`src/rtl/sha256_pkg.sv`:
```
// Shared constants, state encoding and result payload for the sha256 request scheduler.
package sha256_pkg;

   localparam int unsigned KEY_W        = 264;
   localparam int unsigned HASH_W       = 256;
   localparam int unsigned ID_W         = 3;
   localparam int unsigned ID_XW        = ID_W + 1;
   localparam int unsigned NUM_REQ_MIN  = 2;
   localparam int unsigned NUM_REQ_MAX  = 8;
   localparam int unsigned NUM_REQ_DEF  = 4;
   localparam int unsigned WATCHDOG_DEF = 96;

   typedef enum logic [1:0] {
      ST_IDLE = 2'd0,
      ST_LOAD = 2'd1,
      ST_WAIT = 2'd2,
      ST_OUT  = 2'd3
   } state_e;

   typedef struct packed {
      logic [ID_W-1:0]   id;
      logic [HASH_W-1:0] hash;
   } result_t;

   // Next round-robin index: idx + 1, wrapping to zero at n.
   function automatic logic [ID_W-1:0] wrap_inc(input logic [ID_W-1:0] idx,
                                                input int unsigned     n);
      logic [ID_XW-1:0] nxt;
      nxt = {1'b0, idx} + ID_XW'(1);
      if (nxt >= ID_XW'(n)) begin
         nxt = '0;
      end
      return nxt[ID_W-1:0];
   endfunction

endpackage

```
`src/rtl/rr_arbiter.sv`:
```
// Round-robin priority pick: first requester at or after ptr_i, wrapping modulo N.
module rr_arbiter
   import sha256_pkg::*;
#(
   parameter int unsigned N = NUM_REQ_DEF
) (
   input  logic [N-1:0]    req_i,
   input  logic [ID_W-1:0] ptr_i,
   output logic [N-1:0]    gnt_o,
   output logic [ID_W-1:0] gnt_idx_o,
   output logic            gnt_any_o
);

   logic [2*N-1:0]   dbl;
   logic [N-1:0]     rot;
   logic [ID_XW-1:0] sum;

   // Rotate requests so ptr_i lands at bit 0, then take the lowest set bit.
   always_comb begin
      dbl       = {req_i, req_i} >> ptr_i;
      rot       = dbl[N-1:0];
      sum       = '0;
      gnt_any_o = 1'b0;
      gnt_idx_o = '0;
      gnt_o     = '0;
      for (int unsigned j = 0; j < N; j++) begin
         if (!gnt_any_o && rot[j]) begin
            gnt_any_o = 1'b1;
            sum       = ID_XW'(ptr_i) + ID_XW'(j);
            if (sum >= ID_XW'(N)) begin
               sum = sum - ID_XW'(N);
            end
            gnt_idx_o = sum[ID_W-1:0];
         end
      end
      if (gnt_any_o) begin
         gnt_o = N'(1) << gnt_idx_o;
      end
   end

endmodule

```
`src/rtl/sha256_scheduler.sv`:
```
// Shares one sha256 core among NUM_REQ public-key requesters, one job in flight.
module sha256_scheduler
   import sha256_pkg::*;
#(
   parameter int unsigned NUM_REQ  = NUM_REQ_DEF,
   parameter int unsigned WATCHDOG = WATCHDOG_DEF
) (
   input  logic                     clk,
   input  logic                     rx_reset,
   input  logic [NUM_REQ-1:0]       rx_valid,
   input  logic [NUM_REQ*KEY_W-1:0] rx_public_key,
   output logic [NUM_REQ-1:0]       rx_ready,
   output logic                     core_reset,
   output logic [KEY_W-1:0]         core_public_key,
   input  logic                     core_done,
   input  logic [HASH_W-1:0]        core_hash,
   output logic                     tx_valid,
   input  logic                     tx_ready,
   output logic [HASH_W-1:0]        tx_hash,
   output logic [ID_W-1:0]          tx_id,
   output logic                     tx_error
);

   localparam int unsigned CNT_W = $clog2(WATCHDOG + 1);

   state_e            state_q, state_d;
   logic [ID_W-1:0]   rr_ptr_q, rr_ptr_d;
   logic [CNT_W-1:0]  cnt_q, cnt_d;
   logic [KEY_W-1:0]  key_q, key_d;
   logic [ID_W-1:0]   id_q, id_d;
   result_t           res_q, res_d;
   logic              tx_valid_q, tx_valid_d;
   logic              tx_error_q, tx_error_d;

   logic [NUM_REQ-1:0] gnt;
   logic [ID_W-1:0]    gnt_idx;
   logic               gnt_any;
   logic [KEY_W-1:0]   key_sel;

   rr_arbiter #(
      .N (NUM_REQ)
   ) u_arb (
      .req_i     (rx_valid),
      .ptr_i     (rr_ptr_q),
      .gnt_o     (gnt),
      .gnt_idx_o (gnt_idx),
      .gnt_any_o (gnt_any)
   );

   // Key of the granted requester.
   always_comb begin
      key_sel = '0;
      for (int unsigned i = 0; i < NUM_REQ; i++) begin
         if (gnt[i]) begin
            key_sel = rx_public_key[i*KEY_W +: KEY_W];
         end
      end
   end

   // Handshake-facing outputs; reset forces the core into reset and blocks grants.
   always_comb begin
      rx_ready        = '0;
      core_reset      = rx_reset || (state_q == ST_LOAD);
      core_public_key = key_q;
      tx_valid        = tx_valid_q;
      tx_hash         = res_q.hash;
      tx_id           = res_q.id;
      tx_error        = tx_error_q;
      if (state_q == ST_IDLE && !rx_reset) begin
         rx_ready = gnt;
      end
   end

   // Next-state logic for grant, core load, wait with watchdog, and result hold.
   always_comb begin
      state_d    = state_q;
      rr_ptr_d   = rr_ptr_q;
      cnt_d      = cnt_q;
      key_d      = key_q;
      id_d       = id_q;
      res_d      = res_q;
      tx_valid_d = tx_valid_q;
      tx_error_d = tx_error_q;
      unique case (state_q)
         ST_IDLE: begin
            if (gnt_any) begin
               key_d    = key_sel;
               id_d     = gnt_idx;
               rr_ptr_d = wrap_inc(gnt_idx, NUM_REQ);
               state_d  = ST_LOAD;
            end
         end
         ST_LOAD: begin
            // A stale core_done here belongs to the previous job and is ignored.
            cnt_d   = '0;
            state_d = ST_WAIT;
         end
         ST_WAIT: begin
            if (core_done) begin
               res_d.id   = id_q;
               res_d.hash = core_hash;
               tx_valid_d = 1'b1;
               state_d    = ST_OUT;
            end else if (cnt_q == CNT_W'(WATCHDOG - 1)) begin
               tx_error_d = 1'b1;
               cnt_d      = '0;
               state_d    = ST_IDLE;
            end else begin
               cnt_d = cnt_q + CNT_W'(1);
            end
         end
         ST_OUT: begin
            if (tx_ready) begin
               tx_valid_d = 1'b0;
               state_d    = ST_IDLE;
            end
         end
         default: begin
            state_d = ST_IDLE;
         end
      endcase
   end

   // State registers; synchronous reset wins over every other event.
   always_ff @(posedge clk) begin
      if (rx_reset) begin
         state_q    <= ST_IDLE;
         rr_ptr_q   <= '0;
         cnt_q      <= '0;
         key_q      <= '0;
         id_q       <= '0;
         res_q      <= '0;
         tx_valid_q <= 1'b0;
         tx_error_q <= 1'b0;
      end else begin
         state_q    <= state_d;
         rr_ptr_q   <= rr_ptr_d;
         cnt_q      <= cnt_d;
         key_q      <= key_d;
         id_q       <= id_d;
         res_q      <= res_d;
         tx_valid_q <= tx_valid_d;
         tx_error_q <= tx_error_d;
      end
   end

endmodule

```
`config.mk`:
```
export PLATFORM = ihp-sg13g2
export DESIGN_NAME = sha256_scheduler
export DESIGN_NICKNAME = d
export VERILOG_FILES = /design/src/rtl/sha256_pkg.sv /design/src/rtl/rr_arbiter.sv /design/src/rtl/sha256_scheduler.sv
export SDC_FILE = /design/constraint.sdc
export NUM_CORES = 1
export LEC_CHECK = 0
export ABC_AREA = 1
export BUFFER_PORTS_ARGS = -buffer_cell sg13g2_buf_2
export CAP_MARGIN = 0
export CORE_AREA = 20 20 614 617
export CTS_BUF_LIST = sg13g2_buf_4
export DETAILED_ROUTE_END_ITERATION = 10
export DIE_AREA = 0 0 634 637
export SYNTH_ARGS = -nofsm -noshare
export SYNTH_HDL_FRONTEND = slang
export SYNTH_SLANG_ARGS = --single-unit
```
`constraint.sdc`:
```
create_clock -name clk -period 4.8 [get_ports clk]
set_clock_uncertainty 0.05 [all_clocks]
set_input_delay 0.48 -clock clk [delete_from_list [all_inputs] [get_ports clk]]
set_output_delay 0.48 -clock clk [all_outputs]
set_load 0.005 [all_outputs]
```
==> flow_metrics.py, run 1 <==
metrics = {
    "layout": {
        "final_common_cell": "buf_2",
        "drive_gt1_frac": 0.326,
        "fin_nets": 9210,
        "syn2layout_area_growth_pct": 50.0,
        "most-common-layout-cells": "buf_2 (1,863), nand3_1 (1,067), dlygate4sd3_1 (718)",
        "final_util": 0.273,
        "layout.cells.non_filler": 8012,
    },
    "routing": {
        "metal2Wirelength_mm": 201,
        "drt-pass1-iter-count": 5,
        "avgViaCountPerCell": 5.88,
        "wl_per_cell_um": 50.7,
        "num_vias": 47100,
        "drt-initial-drc-count": 4868,
        "routed-wl-metal4_mm": 29.4,
        "metal3_length_mm": 172,
        "drtAntennaViolNets": 0,
        "drt_wl_total_mm": 406,
        "drc": 0,
    },
    "floorplan": {
        "dieArea_um2": 404000,
        "fp.dieH_um": 637,
        "core_area_um2": 352000,
        "start_util": 0.182,
        "die_w_um": 634,
        "io_pins": 1850,
        "rows": 157,
        "nWellTaps": 0,
    },
    "timing": {
        "drv_fanout": 3,
        "period_share": 0.801,
        "max_clock_freq_ghz": 0.260,
        "slew_headroom": 0.808,
        "rsz0062_at_grt": "false",
        "finalHoldViolCount": 0,
        "drv_slew": 0,
        "period_needed_ps": 3840,
        "fin_setup_tns_ps": 0,
        "setup_viol": 0,
        "tightestPinTransition_ps": 481,
    },
    "place": {
        "io_buffers": 1848,
        "gp_congestion": 0.697,
        "placedCellCount": 7046,
        "dp_hpwl_mm": 356,
    },
    "cts": {
        "cts_buffer_depth": 3,
        "numCtsBuffers": 124,
        "cts_num_sinks": 537,
        "cts.clk_slew.worst_paths_ps": 50,
        "clk_latency_ps": 640,
        "htreeDepth": 4,
        "cts_tree": "built",
        "cts_resized": 0,
        "cts_root_buffer": "buf_4",
    },
    "global_route": {
        "grt_antenna_before_repair": 132,
        "grt_pass1_wl_mm": 499,
        "track_usage": 0.122,
        "grt_pass1_vias": 43600,
        "grt_max_degree": 17,
        "grt-ovfl-total": 0,
    },
    "setup_path": {
        "rrSetupSlack_ps": 960,
        "crit_top_cell": "nand2_2",
        "critical_path_class": "flip-flop to flip-flop",
        "critPathArrivalTime_ps": 4320,
        "cp-startpoint": "rr_ptr_q[0]$_SDFFE_PP0P_",
        "end_kind": "flip-flop",
        "critPathBufInv": 7,
        "rr_startpoint": "rr_ptr_q[0]$_SDFFE_PP0P_",
        "path_delay_family": "buffers and inverters",
        "path_cells": "inv_8, nand2_1, nand3_1, nand2_1, nand2_2, nor2b_2, nand2_2, nand2_2, nand2_2, buf_2, nor2_2, buf_2, buf_2, buf_1, nand2_2, nand3_1, dlygate4sd3_1, nor2_2, dlygate4sd3_1, nor2b_2",
        "crit_slowest_cell": "dlygate4sd3_1",
        "worst_setup_path_start_kind": "flip-flop",
        "max_stage_delay_ps": 390,
        "crit_path_max_fanout": 12,
        "required_ps": 5280,
    },
    "worst_hold_path": {
        "hold_path_class": "input pin to flip-flop",
        "min-delay-start": "rx_public_key[363]",
    },
    "yosys": {
        "synth_seq_cells": 537,
        "synthCells": 4482,
        "synth_ff_type": "dfrbpq_1",
        "avgSynthCellArea_um2": 14.3,
        "yosys_warnings": 1,
        "ys_seq_area_frac": 0.410,
        "synth_cell_type_count": 27,
        "syn_area_um2": 64200,
    },
    "outcome": {
        "status": "finished with violations",
        "violations": "fanout limit",
    },
    "power": {
        "p_leak_nw": 16500,
        "ir_worst_vdd_v": 0.0141,
        "p_per_area_nw_per_um2": 273,
    },
    "flow_run": {
        "drv_cap": 0,
    },
}
[timing repair]
item,CTS,global route
setup buffers,0,0
hold buffers,407,311
endpoints found under the hold margin,356,200
[power by group]
part / internal, mW / switching, mW
registers: 7.64 / 0.469
clock network: 1.05 / 1.39
logic: 6.37 / 9.38
[metal layers]
| metal | up-vias | share of wire | GRT usage |
|---|---|---|---|
| Metal4 | 294 | 0.072 | 0.0131 |
| Metal3 | 2891 | 0.42 | 0.193 |
| Metal2 | 22500 | 0.49 | 0.292 |
| Metal1 | 21400 | - | - |
| Metal5 | - | 0.010 | 0.00219 |
[registers in the layout, summed over array words and instances, names as in the netlist]
name / cells
state_q: 2
rr_ptr_q: 2
tx_id: 2
id_q: 2
tx_valid: 1
tx_hash: 256
tx_error: 1
core_public_key: 264
cnt_q: 7
[cells in the mapped netlist (2+ instances only)]
| cell | n | area [µm²] |
|---|---|---|
| nand3_1 | 1067 | 9680 |
| inv_1 | 544 | 2960 |
| a21oi_1 | 539 | 4890 |
| dfrbpq_1 | 537 | 26300 |
| nand2_1 | 388 | 2820 |
| o21ai_1 | 264 | 2400 |
| nor2_2 | 228 | 2480 |
| nand2_2 | 173 | 1880 |
| nor2b_2 | 171 | 2170 |
| buf_8 | 122 | 2880 |
| buf_2 | 112 | 1020 |
| nor2b_1 | 99 | 898 |
| buf_1 | 94 | 682 |
| nor2_1 | 56 | 406 |
| buf_16 | 51 | 2310 |
| buf_4 | 15 | 218 |
| nor3_1 | 8 | 72.6 |
| a22oi_1 | 2 | 21.7 |
| inv_4 | 2 | 21.8 |
| nand2b_1 | 2 | 18.1 |
| nor3_2 | 2 | 32.7 |
[cell type report]
type | instances | area (µm²)
diodes | 44 | 240
clock buffers | 129 | 1870
clock inverters | 75 | 494
fillers | 24300 | 256000
inverters | 547 | 3000
multi-input cells | 3002 | 27800
flip-flops and latches | 537 | 26300
tie cells | 538 | 3900
repair buffers | 3140 | 32700
[final timing paths]
| path | cells past startpoint | endpoint |
|---|---|---|
| worst max-delay path | 20 | core_public_key[6]$_SDFFE_PP0P_ |
| worst min-delay path | 5 | core_public_key[99]$_SDFFE_PP0P_ |
| worst max register to register | 20 | core_public_key[6]$_SDFFE_PP0P_ |
| worst min register to register | 2 | cnt_q[4]$_SDFFE_PP0P_ |
[worst reg2reg max path, stage delays in order (launching register included)]
cell,delay [ps]
dfrbpq_1,360
inv_8,70
nand2_1,80
nand3_1,90
nand2_1,90
nand2_2,100
nor2b_2,110
nand2_2,90
nand2_2,40
nand2_2,230
buf_2,230
nor2_2,390
buf_2,320
buf_2,210
buf_1,240
nand2_2,120
nand3_1,50
dlygate4sd3_1,390
nor2_2,40
dlygate4sd3_1,390
nor2b_2,40
[metrics by stage]
| step | power [mW] | hold slack (ps) | area, µm² | worst slack, ps |
|---|---|---|---|---|
| 5_1_grt | 28.0 | -4.71 | 96300 | 734 |
| 6_report | 26.3 | 104 | 96400 | 957 |
| 3_5_place_dp | 21.8 | 227 | 82000 | 1480 |
| 4_1_cts | 24.9 | 0.714 | 91000 | 1040 |
| 2_1_floorplan | 19.1 | 212 | 68100 | 2830 |
| 3_3_place_gp | 21.7 | 228 | 82000 | 1450 |
[cells by family after synthesis]
logic type,share of synthesized area
buffers and inverters,0.157
AND/OR/NAND/NOR,0.319
XOR/XNOR,0.000226
AO/OA/AOI/OAI,0.114
other,0.000226
flip-flops,0.410
Power figures use the tool's default switching activity.
==> run 2: changes to the inputs <==
--- a/config.mk
+++ b/config.mk
@@ -8,10 +8,10 @@
 export ABC_AREA = 1
 export BUFFER_PORTS_ARGS = -buffer_cell sg13g2_buf_2
 export CAP_MARGIN = 0
-export CORE_AREA = 20 20 614 617
+export CORE_AREA = 20 20 610 613
 export CTS_BUF_LIST = sg13g2_buf_4
 export DETAILED_ROUTE_END_ITERATION = 10
-export DIE_AREA = 0 0 634 637
+export DIE_AREA = 0 0 630 633
 export SYNTH_ARGS = -nofsm -noshare
 export SYNTH_HDL_FRONTEND = slang
 export SYNTH_SLANG_ARGS = --single-unit
==> constraint.sdc (replaced) <==
create_clock -name clk -period 3.3 [get_ports clk]
set_clock_uncertainty 0.05 [all_clocks]
set_input_delay 0.33 -clock clk [delete_from_list [all_inputs] [get_ports clk]]
set_output_delay 0.33 -clock clk [all_outputs]
set_load 0.005 [all_outputs]
==> run 2 against run 1 <==
The flow still finishes with violations (fanout limit). Combinational power rose by 60%. Routed wire length down 0.94%. Total power increased by 54%. Maximum frequency rose by 27%. Via count grew 1.4%. Core utilization grew 1.3 points. Critical path depth shrank 2. Count of clock-buffer cells in the layout unchanged. Worst setup slack got worse by 690 ps. Global-route usage increased by 0.21 points. Final cell count grew 2.4%. Sequential cell count did not move. Critical path type unchanged. Largest cell class unchanged. Largest power group unchanged.
==> flow_metrics.py, run 2 (synthesized netlist as in run 1, its figures left out) <==
metrics = {
    "setup_path": {
        "crit_path_max_fanout": 8,
        "worst_r2r_endpoint": "core_public_key[67]$_SDFFE_PP0P_",
        "required_ps": 3750,
        "end_kind": "flip-flop",
        "reg2reg_depth": 18,
        "worst_setup_path_start_kind": "flip-flop",
        "rr_startpoint": "rr_ptr_q[1]$_SDFFE_PP0P_",
        "cp-endpoint": "core_public_key[67]$_SDFFE_PP0P_",
        "cp-startpoint": "rr_ptr_q[1]$_SDFFE_PP0P_",
        "rrSetupSlack_ps": 260,
        "critical_path_class": "flip-flop to flip-flop",
        "critPathArrivalTime_ps": 3490,
    },
    "floorplan": {
        "dieArea_um2": 399000,
        "die_w_um": 630,
        "io_pins": 1850,
        "core_area_um2": 348000,
        "rows": 156,
        "nWellTaps": 0,
        "start_util": 0.185,
        "fp.dieH_um": 633,
    },
    "global_route": {
        "grt_pass1_vias": 45700,
        "grt_antenna_before_repair": 143,
        "grt_pass1_wl_mm": 506,
        "grt_max_degree": 17,
        "grt-ovfl-total": 0,
        "track_usage": 0.124,
        "metal4_usage": 0.0220,
        "globalRoutemetal3Util": 0.186,
        "top_usage_layer": "Metal2",
        "metal2_usage": 0.300,
    },
    "power": {
        "ir_worst_vdd_v": 0.0154,
        "p_per_area_nw_per_um2": 407,
        "p_leak_nw": 16100,
    },
    "place": {
        "place_ws_ps": 355,
        "gp_congestion": 0.684,
        "io_buffers": 1848,
        "dp_hpwl_mm": 347,
        "place_area_um2": 82500,
    },
    "layout": {
        "most-common-layout-cells": "buf_2 (1,882), nand3_1 (1,067), dlygate4sd3_1 (878)",
        "syn2layout_area_growth_pct": 55.0,
        "final_util": 0.286,
        "drive_gt1_frac": 0.323,
        "fin_nets": 9412,
        "largest_reg_flops": 264,
        "final_cell_area_um2": 99600,
        "final_common_cell": "buf_2",
    },
    "timing": {
        "rsz0062_at_grt": "false",
        "period_share": 0.920,
        "tightestPinTransition_ps": 461,
        "drv_fanout": 1,
        "setup_viol": 0,
        "slew_headroom": 0.816,
        "max_clock_freq_ghz": 0.329,
        "period_needed_ps": 3040,
        "finalHoldViolCount": 0,
        "worst_slack_ps": 263,
        "fin_setup_tns_ps": 0,
        "drv_slew": 0,
    },
    "routing": {
        "drt_wl_total_mm": 403,
        "drt-pass1-iter-count": 5,
        "num_vias": 47700,
        "drt-initial-drc-count": 4753,
        "drc": 0,
        "drtAntennaViolNets": 0,
        "wl_per_cell_um": 49.1,
        "avgViaCountPerCell": 5.82,
    },
    "outcome": {
        "violations": "fanout limit",
        "status": "finished with violations",
    },
    "cts": {
        "htreeDepth": 4,
        "numCtsBuffers": 122,
        "clk_latency_ps": 620,
        "cts.clk_slew.worst_paths_ps": 50,
        "cts_buffer_depth": 3,
        "cts_num_sinks": 537,
        "cts_tree": "built",
        "cts_root_buffer": "buf_4",
    },
    "worst_hold_path": {
        "hold_path_class": "input pin to flip-flop",
    },
    "flow_run": {
        "drv_cap": 0,
    },
}
==> run 2: cell types whose count changed in the layout (fill, tap and decap cells not counted), sizes merged <==
cell / previous run / this run
buf: 2551 / 2595
dlygate4sd3: 718 / 878
antennanp: 44 / 41
inv: 622 / 617
==> run 2: report_power, final <==
group	internal [mW]	switching, mW
Clock	1.52	1.98
Combinational	11.4	13.9
Sequential	11.1	0.654
==> run 2: worst min path at each step <==
stage	slack [ps]	end	start	cells past startpoint
6_report	130	core_public_key[39]$_SDFFE_PP0P_	rx_public_key[831]	5
2_1_floorplan	210	cnt_q[3]$_SDFFE_PP0P_	cnt_q[3]$_SDFFE_PP0P_	2
4_1_cts	10	core_public_key[132]$_SDFFE_PP0P_	rx_public_key[396]	5
3_5_place_dp	230	cnt_q[4]$_SDFFE_PP0P_	cnt_q[4]$_SDFFE_PP0P_	2
3_3_place_gp	220	cnt_q[1]$_SDFFE_PP0P_	cnt_q[1]$_SDFFE_PP0P_	2
5_1_grt	-8	tx_hash[103]$_SDFFE_PP0P_	core_hash[103]	4
==> run 2: metrics by stage <==
stage	hold slack [ps]	total power, mW	cells
floorplan	212	27.8	5018
global placement	225	31.6	7082
detailed placement	230	31.7	7082
CTS	14.5	39.7	8136
global route	-8.14	43.0	8205
finish	130	40.5	8208
==> run 2: final cells by class <==
class | count | area, µm²
Antenna cell | 41 | 223
Clock buffer | 129 | 1870
Clock inverter | 70 | 450
Fill cell | 23800 | 248000
Inverter | 547 | 3000
Multi-Input combinational cell | 3002 | 27800
Sequential cell | 537 | 26300
Tie cell | 538 | 3900
Timing Repair Buffer | 3344 | 36000
==> run 2: repair_timing <==
item,4_1_cts,5_1_grt
setup buffers,0,8
hold buffers,855,23
resized for setup,0,5
endpoints found under the setup margin,0,105
endpoints found under the hold margin,529,20
==> run 2: routing by layer <==
layer / wire (µm) / up-vias / part of all wire
Metal1: - / 21900 / -
Metal2: 201000 / 22700 / 0.50
Metal3: 164000 / 2916 / 0.41
Metal4: 33600 / 297 / 0.084
Metal5: 3890 / - / 0.0097
==> run 2: worst max-delay path: stages, from the launching register on <==
cell and delay, ps:
dfrbpq_1 210, buf_2 130, inv_4 50, nand3_1 120, nand2_2 80, nand2_2 90
nor3_2 110, nand2_2 60, nand2_2 120, buf_1 240, buf_1 210, buf_1 210
buf_1 200, nand3_1 110, nand3_1 70, dlygate4sd3_1 400, nor2_2 30, dlygate4sd3_1 390
nor2b_2 50
==> run 3: changes to the inputs <==
--- a/config.mk
+++ b/config.mk
@@ -8,10 +8,10 @@
 export ABC_AREA = 1
 export BUFFER_PORTS_ARGS = -buffer_cell sg13g2_buf_2
 export CAP_MARGIN = 0
-export CORE_AREA = 20 20 610 613
+export CORE_AREA = 18 18 608 611
 export CTS_BUF_LIST = sg13g2_buf_4
 export DETAILED_ROUTE_END_ITERATION = 10
-export DIE_AREA = 0 0 630 633
+export DIE_AREA = 0 0 626 629
 export SYNTH_ARGS = -nofsm -noshare
 export SYNTH_HDL_FRONTEND = slang
 export SYNTH_SLANG_ARGS = --single-unit
==> constraint.sdc (replaced) <==
create_clock -name clk -period 2.63 [get_ports clk]
set_clock_uncertainty 0.05 [all_clocks]
set_input_delay 0.263 -clock clk [delete_from_list [all_inputs] [get_ports clk]]
set_output_delay 0.263 -clock clk [all_outputs]
set_load 0.005 [all_outputs]
==> run 3 against run 2 <==
The run ends with fanout limit, setup timing unresolved. Total power is 26% higher. Core utilization is 2.3 points higher. Count of clock-buffer cells in the layout stayed put. Sequential cell count stayed put. Global-route usage is 0.30 points higher. Worst setup slack worse by 460 ps. Clock power is 29% higher. Non-clock buffer count is 475 higher. Largest cell class unchanged.
==> flow_metrics.py, run 3 (synthesized netlist as in run 1, its figures left out) <==
metrics = {
    "floorplan": {
        "core_area_um2": 348000,
        "rows": 156,
        "start_util": 0.185,
        "io_pins": 1850,
        "die_w_um": 626,
        "nWellTaps": 0,
        "dieArea_um2": 394000,
        "fp.dieH_um": 629,
    },
    "power": {
        "p_leak_nw": 15900,
        "p_seq_frac": 0.291,
        "combPwrFrac": 0.620,
        "p_per_area_nw_per_um2": 473,
        "p_clk_frac": 0.089,
        "power.internal_mw": 29.3,
        "ir_worst_vdd_v": 0.0226,
        "switching_share": 0.426,
        "p_switching_mw": 21.7,
    },
    "global_route": {
        "grt-ovfl-total": 0,
        "grt_pass1_wl_mm": 517,
        "globalRoutemetal3Util": 0.192,
        "track_usage": 0.127,
        "metal4_usage": 0.0224,
        "grt_max_degree": 17,
        "top_usage_layer": "Metal2",
        "grt_antenna_before_repair": 134,
        "metal2_usage": 0.305,
        "grt_pass1_vias": 47800,
    },
    "cts": {
        "cts_root_buffer": "buf_4",
        "cts_buffer_depth": 3,
        "cts_num_sinks": 537,
        "clk_latency_ps": 620,
        "cts.clk_slew.worst_paths_ps": 60,
        "htreeDepth": 4,
        "numCtsBuffers": 125,
        "cts_tree": "built",
    },
    "layout": {
        "drive_gt1_frac": 0.324,
        "syn2layout_area_growth_pct": 67.7,
        "final_common_cell": "buf_2",
        "layout.cells.non_filler": 8684,
        "most-common-layout-cells": "buf_2 (1,972), dlygate4sd3_1 (1,267), nand3_1 (1,067)",
        "nFillCells": 23000,
        "final_cell_area_um2": 108000,
        "register_area_um2": 26300,
        "largest_reg_flops": 264,
        "fin_nets": 9890,
        "multi_input_area_um2": 27900,
    },
    "setup_path": {
        "reg2reg_depth": 19,
        "end_kind": "flip-flop",
        "required_ps": 3100,
        "critical_path_class": "flip-flop to flip-flop",
        "worst_setup_path_start_kind": "flip-flop",
        "critPathArrivalTime_ps": 3290,
        "crit_path_max_fanout": 8,
    },
    "routing": {
        "avgViaCountPerCell": 5.97,
        "num_vias": 51800,
        "drt-pass1-iter-count": 5,
        "drtAntennaViolNets": 0,
        "wl_per_cell_um": 48.7,
        "drc": 0,
        "drt-initial-drc-count": 5596,
        "drt_wl_total_mm": 423,
    },
    "timing": {
        "finalHoldViolCount": 0,
        "drv_slew": 0,
        "fin_setup_tns_ps": -843,
        "setup_viol": 15,
        "rsz0062_at_grt": "true",
        "period_share": 1.07,
        "hold_ws_ps": 102,
        "tightestPinTransition_ps": 614,
        "drv_fanout": 1,
        "period_needed_ps": 2820,
        "worst_slack_ps": -194,
        "max_clock_freq_ghz": 0.354,
        "slew_headroom": 0.755,
    },
    "place": {
        "gp_congestion": 0.694,
        "placedCellCount": 7145,
        "place_ws_ps": 198,
        "io_buffers": 1848,
        "dp_hpwl_mm": 345,
        "place_area_um2": 83400,
    },
    "worst_hold_path": {
        "hold_path_depth": 5,
        "hold_path_class": "input pin to flip-flop",
    },
    "flow_run": {
        "drv_cap": 0,
    },
    "outcome": {
        "violations": "fanout limit, setup timing",
        "status": "finished with violations",
    },
}
## run 3: cell count changes in the layout (fill, tap and decap cells not counted), moves of 3 or more
cell and delta:
dlygate4sd3_1 +389, buf_2 +90, buf_1 -61, buf_4 +27, buf_8 +19, buf_16 +11
inv_1 -3, nand2_1 -3, nand2_2 +3
## run 3: worst paths after layout
path | start | end | slack, ps
max | rr_ptr_q[0]$_SDFFE_PP0P_ | core_public_key[43]$_SDFFE_PP0P_ | -190
min | rx_public_key[936] | core_public_key[144]$_SDFFE_PP0P_ | 100
max reg2reg | rr_ptr_q[0]$_SDFFE_PP0P_ | core_public_key[43]$_SDFFE_PP0P_ | -190
min reg2reg | cnt_q[1]$_SDFFE_PP0P_ | cnt_q[1]$_SDFFE_PP0P_ | 240
## run 3: area by class of cell
cell class / count / share of cell area
Multi-Input combinational cell: 3002 / 0.259
Antenna cell: 43 / 0.00217
Clock inverter: 69 / 0.00419
Clock buffer: 129 / 0.0174
Inverter: 547 / 0.0279
Tie cell: 538 / 0.0363
Timing Repair Buffer: 3819 / 0.409
Sequential cell: 537 / 0.244
## run 3: routing by layer
metal   routed length (µm)  vias to the layer above
Metal1                   -                    22800
Metal2              204000                    24500
Metal3              170000                     4190
Metal4               44800                      346
Metal5                3490                        -
## run 3: through the flow
stage / utilization / power, mW
after detailed placement: 0.240 / 40.8
after floorplan: - / 34.8
after CTS: 0.300 / 48.5
after global routing: 0.310 / 53.9
after global placement: 0.240 / 40.7
final: 0.310 / 51.0
## run 3: critical path: stages, from the launching register on
cell and delay, ps:
dfrbpq_2 270, inv_8 50, nand2_2 40, buf_2 90
nand3_1 120, nand2_1 90, inv_1 80, nor3_2 180
nand2_2 90, nand2_2 90, buf_4 140, buf_1 200
buf_2 170, buf_2 160, buf_1 180, nand3_1 130
nand3_1 100, nor2_2 40, dlygate4sd3_1 380, nor2b_1 90
## run 3: power groups by stage
stage               registers (mW)  clock network (mW)  logic [mW]
detailed placement            14.9                   0        25.9
floorplan                     14.7                   0        20.2
global placement              14.9                   0        25.8
global route                  14.9                4.86        34.1
finish                        14.9                4.52        31.6
CTS                           14.8                4.38        29.3
## run 3: what timing repair did
item                                    4_1_cts  5_1_grt
setup buffers                                 5       27
gates resized for setup                       7      132
hold buffers                               1130      146
endpoints found under the hold margin       529      134
pin swaps                                     2       28
endpoints found under the setup margin        3      142
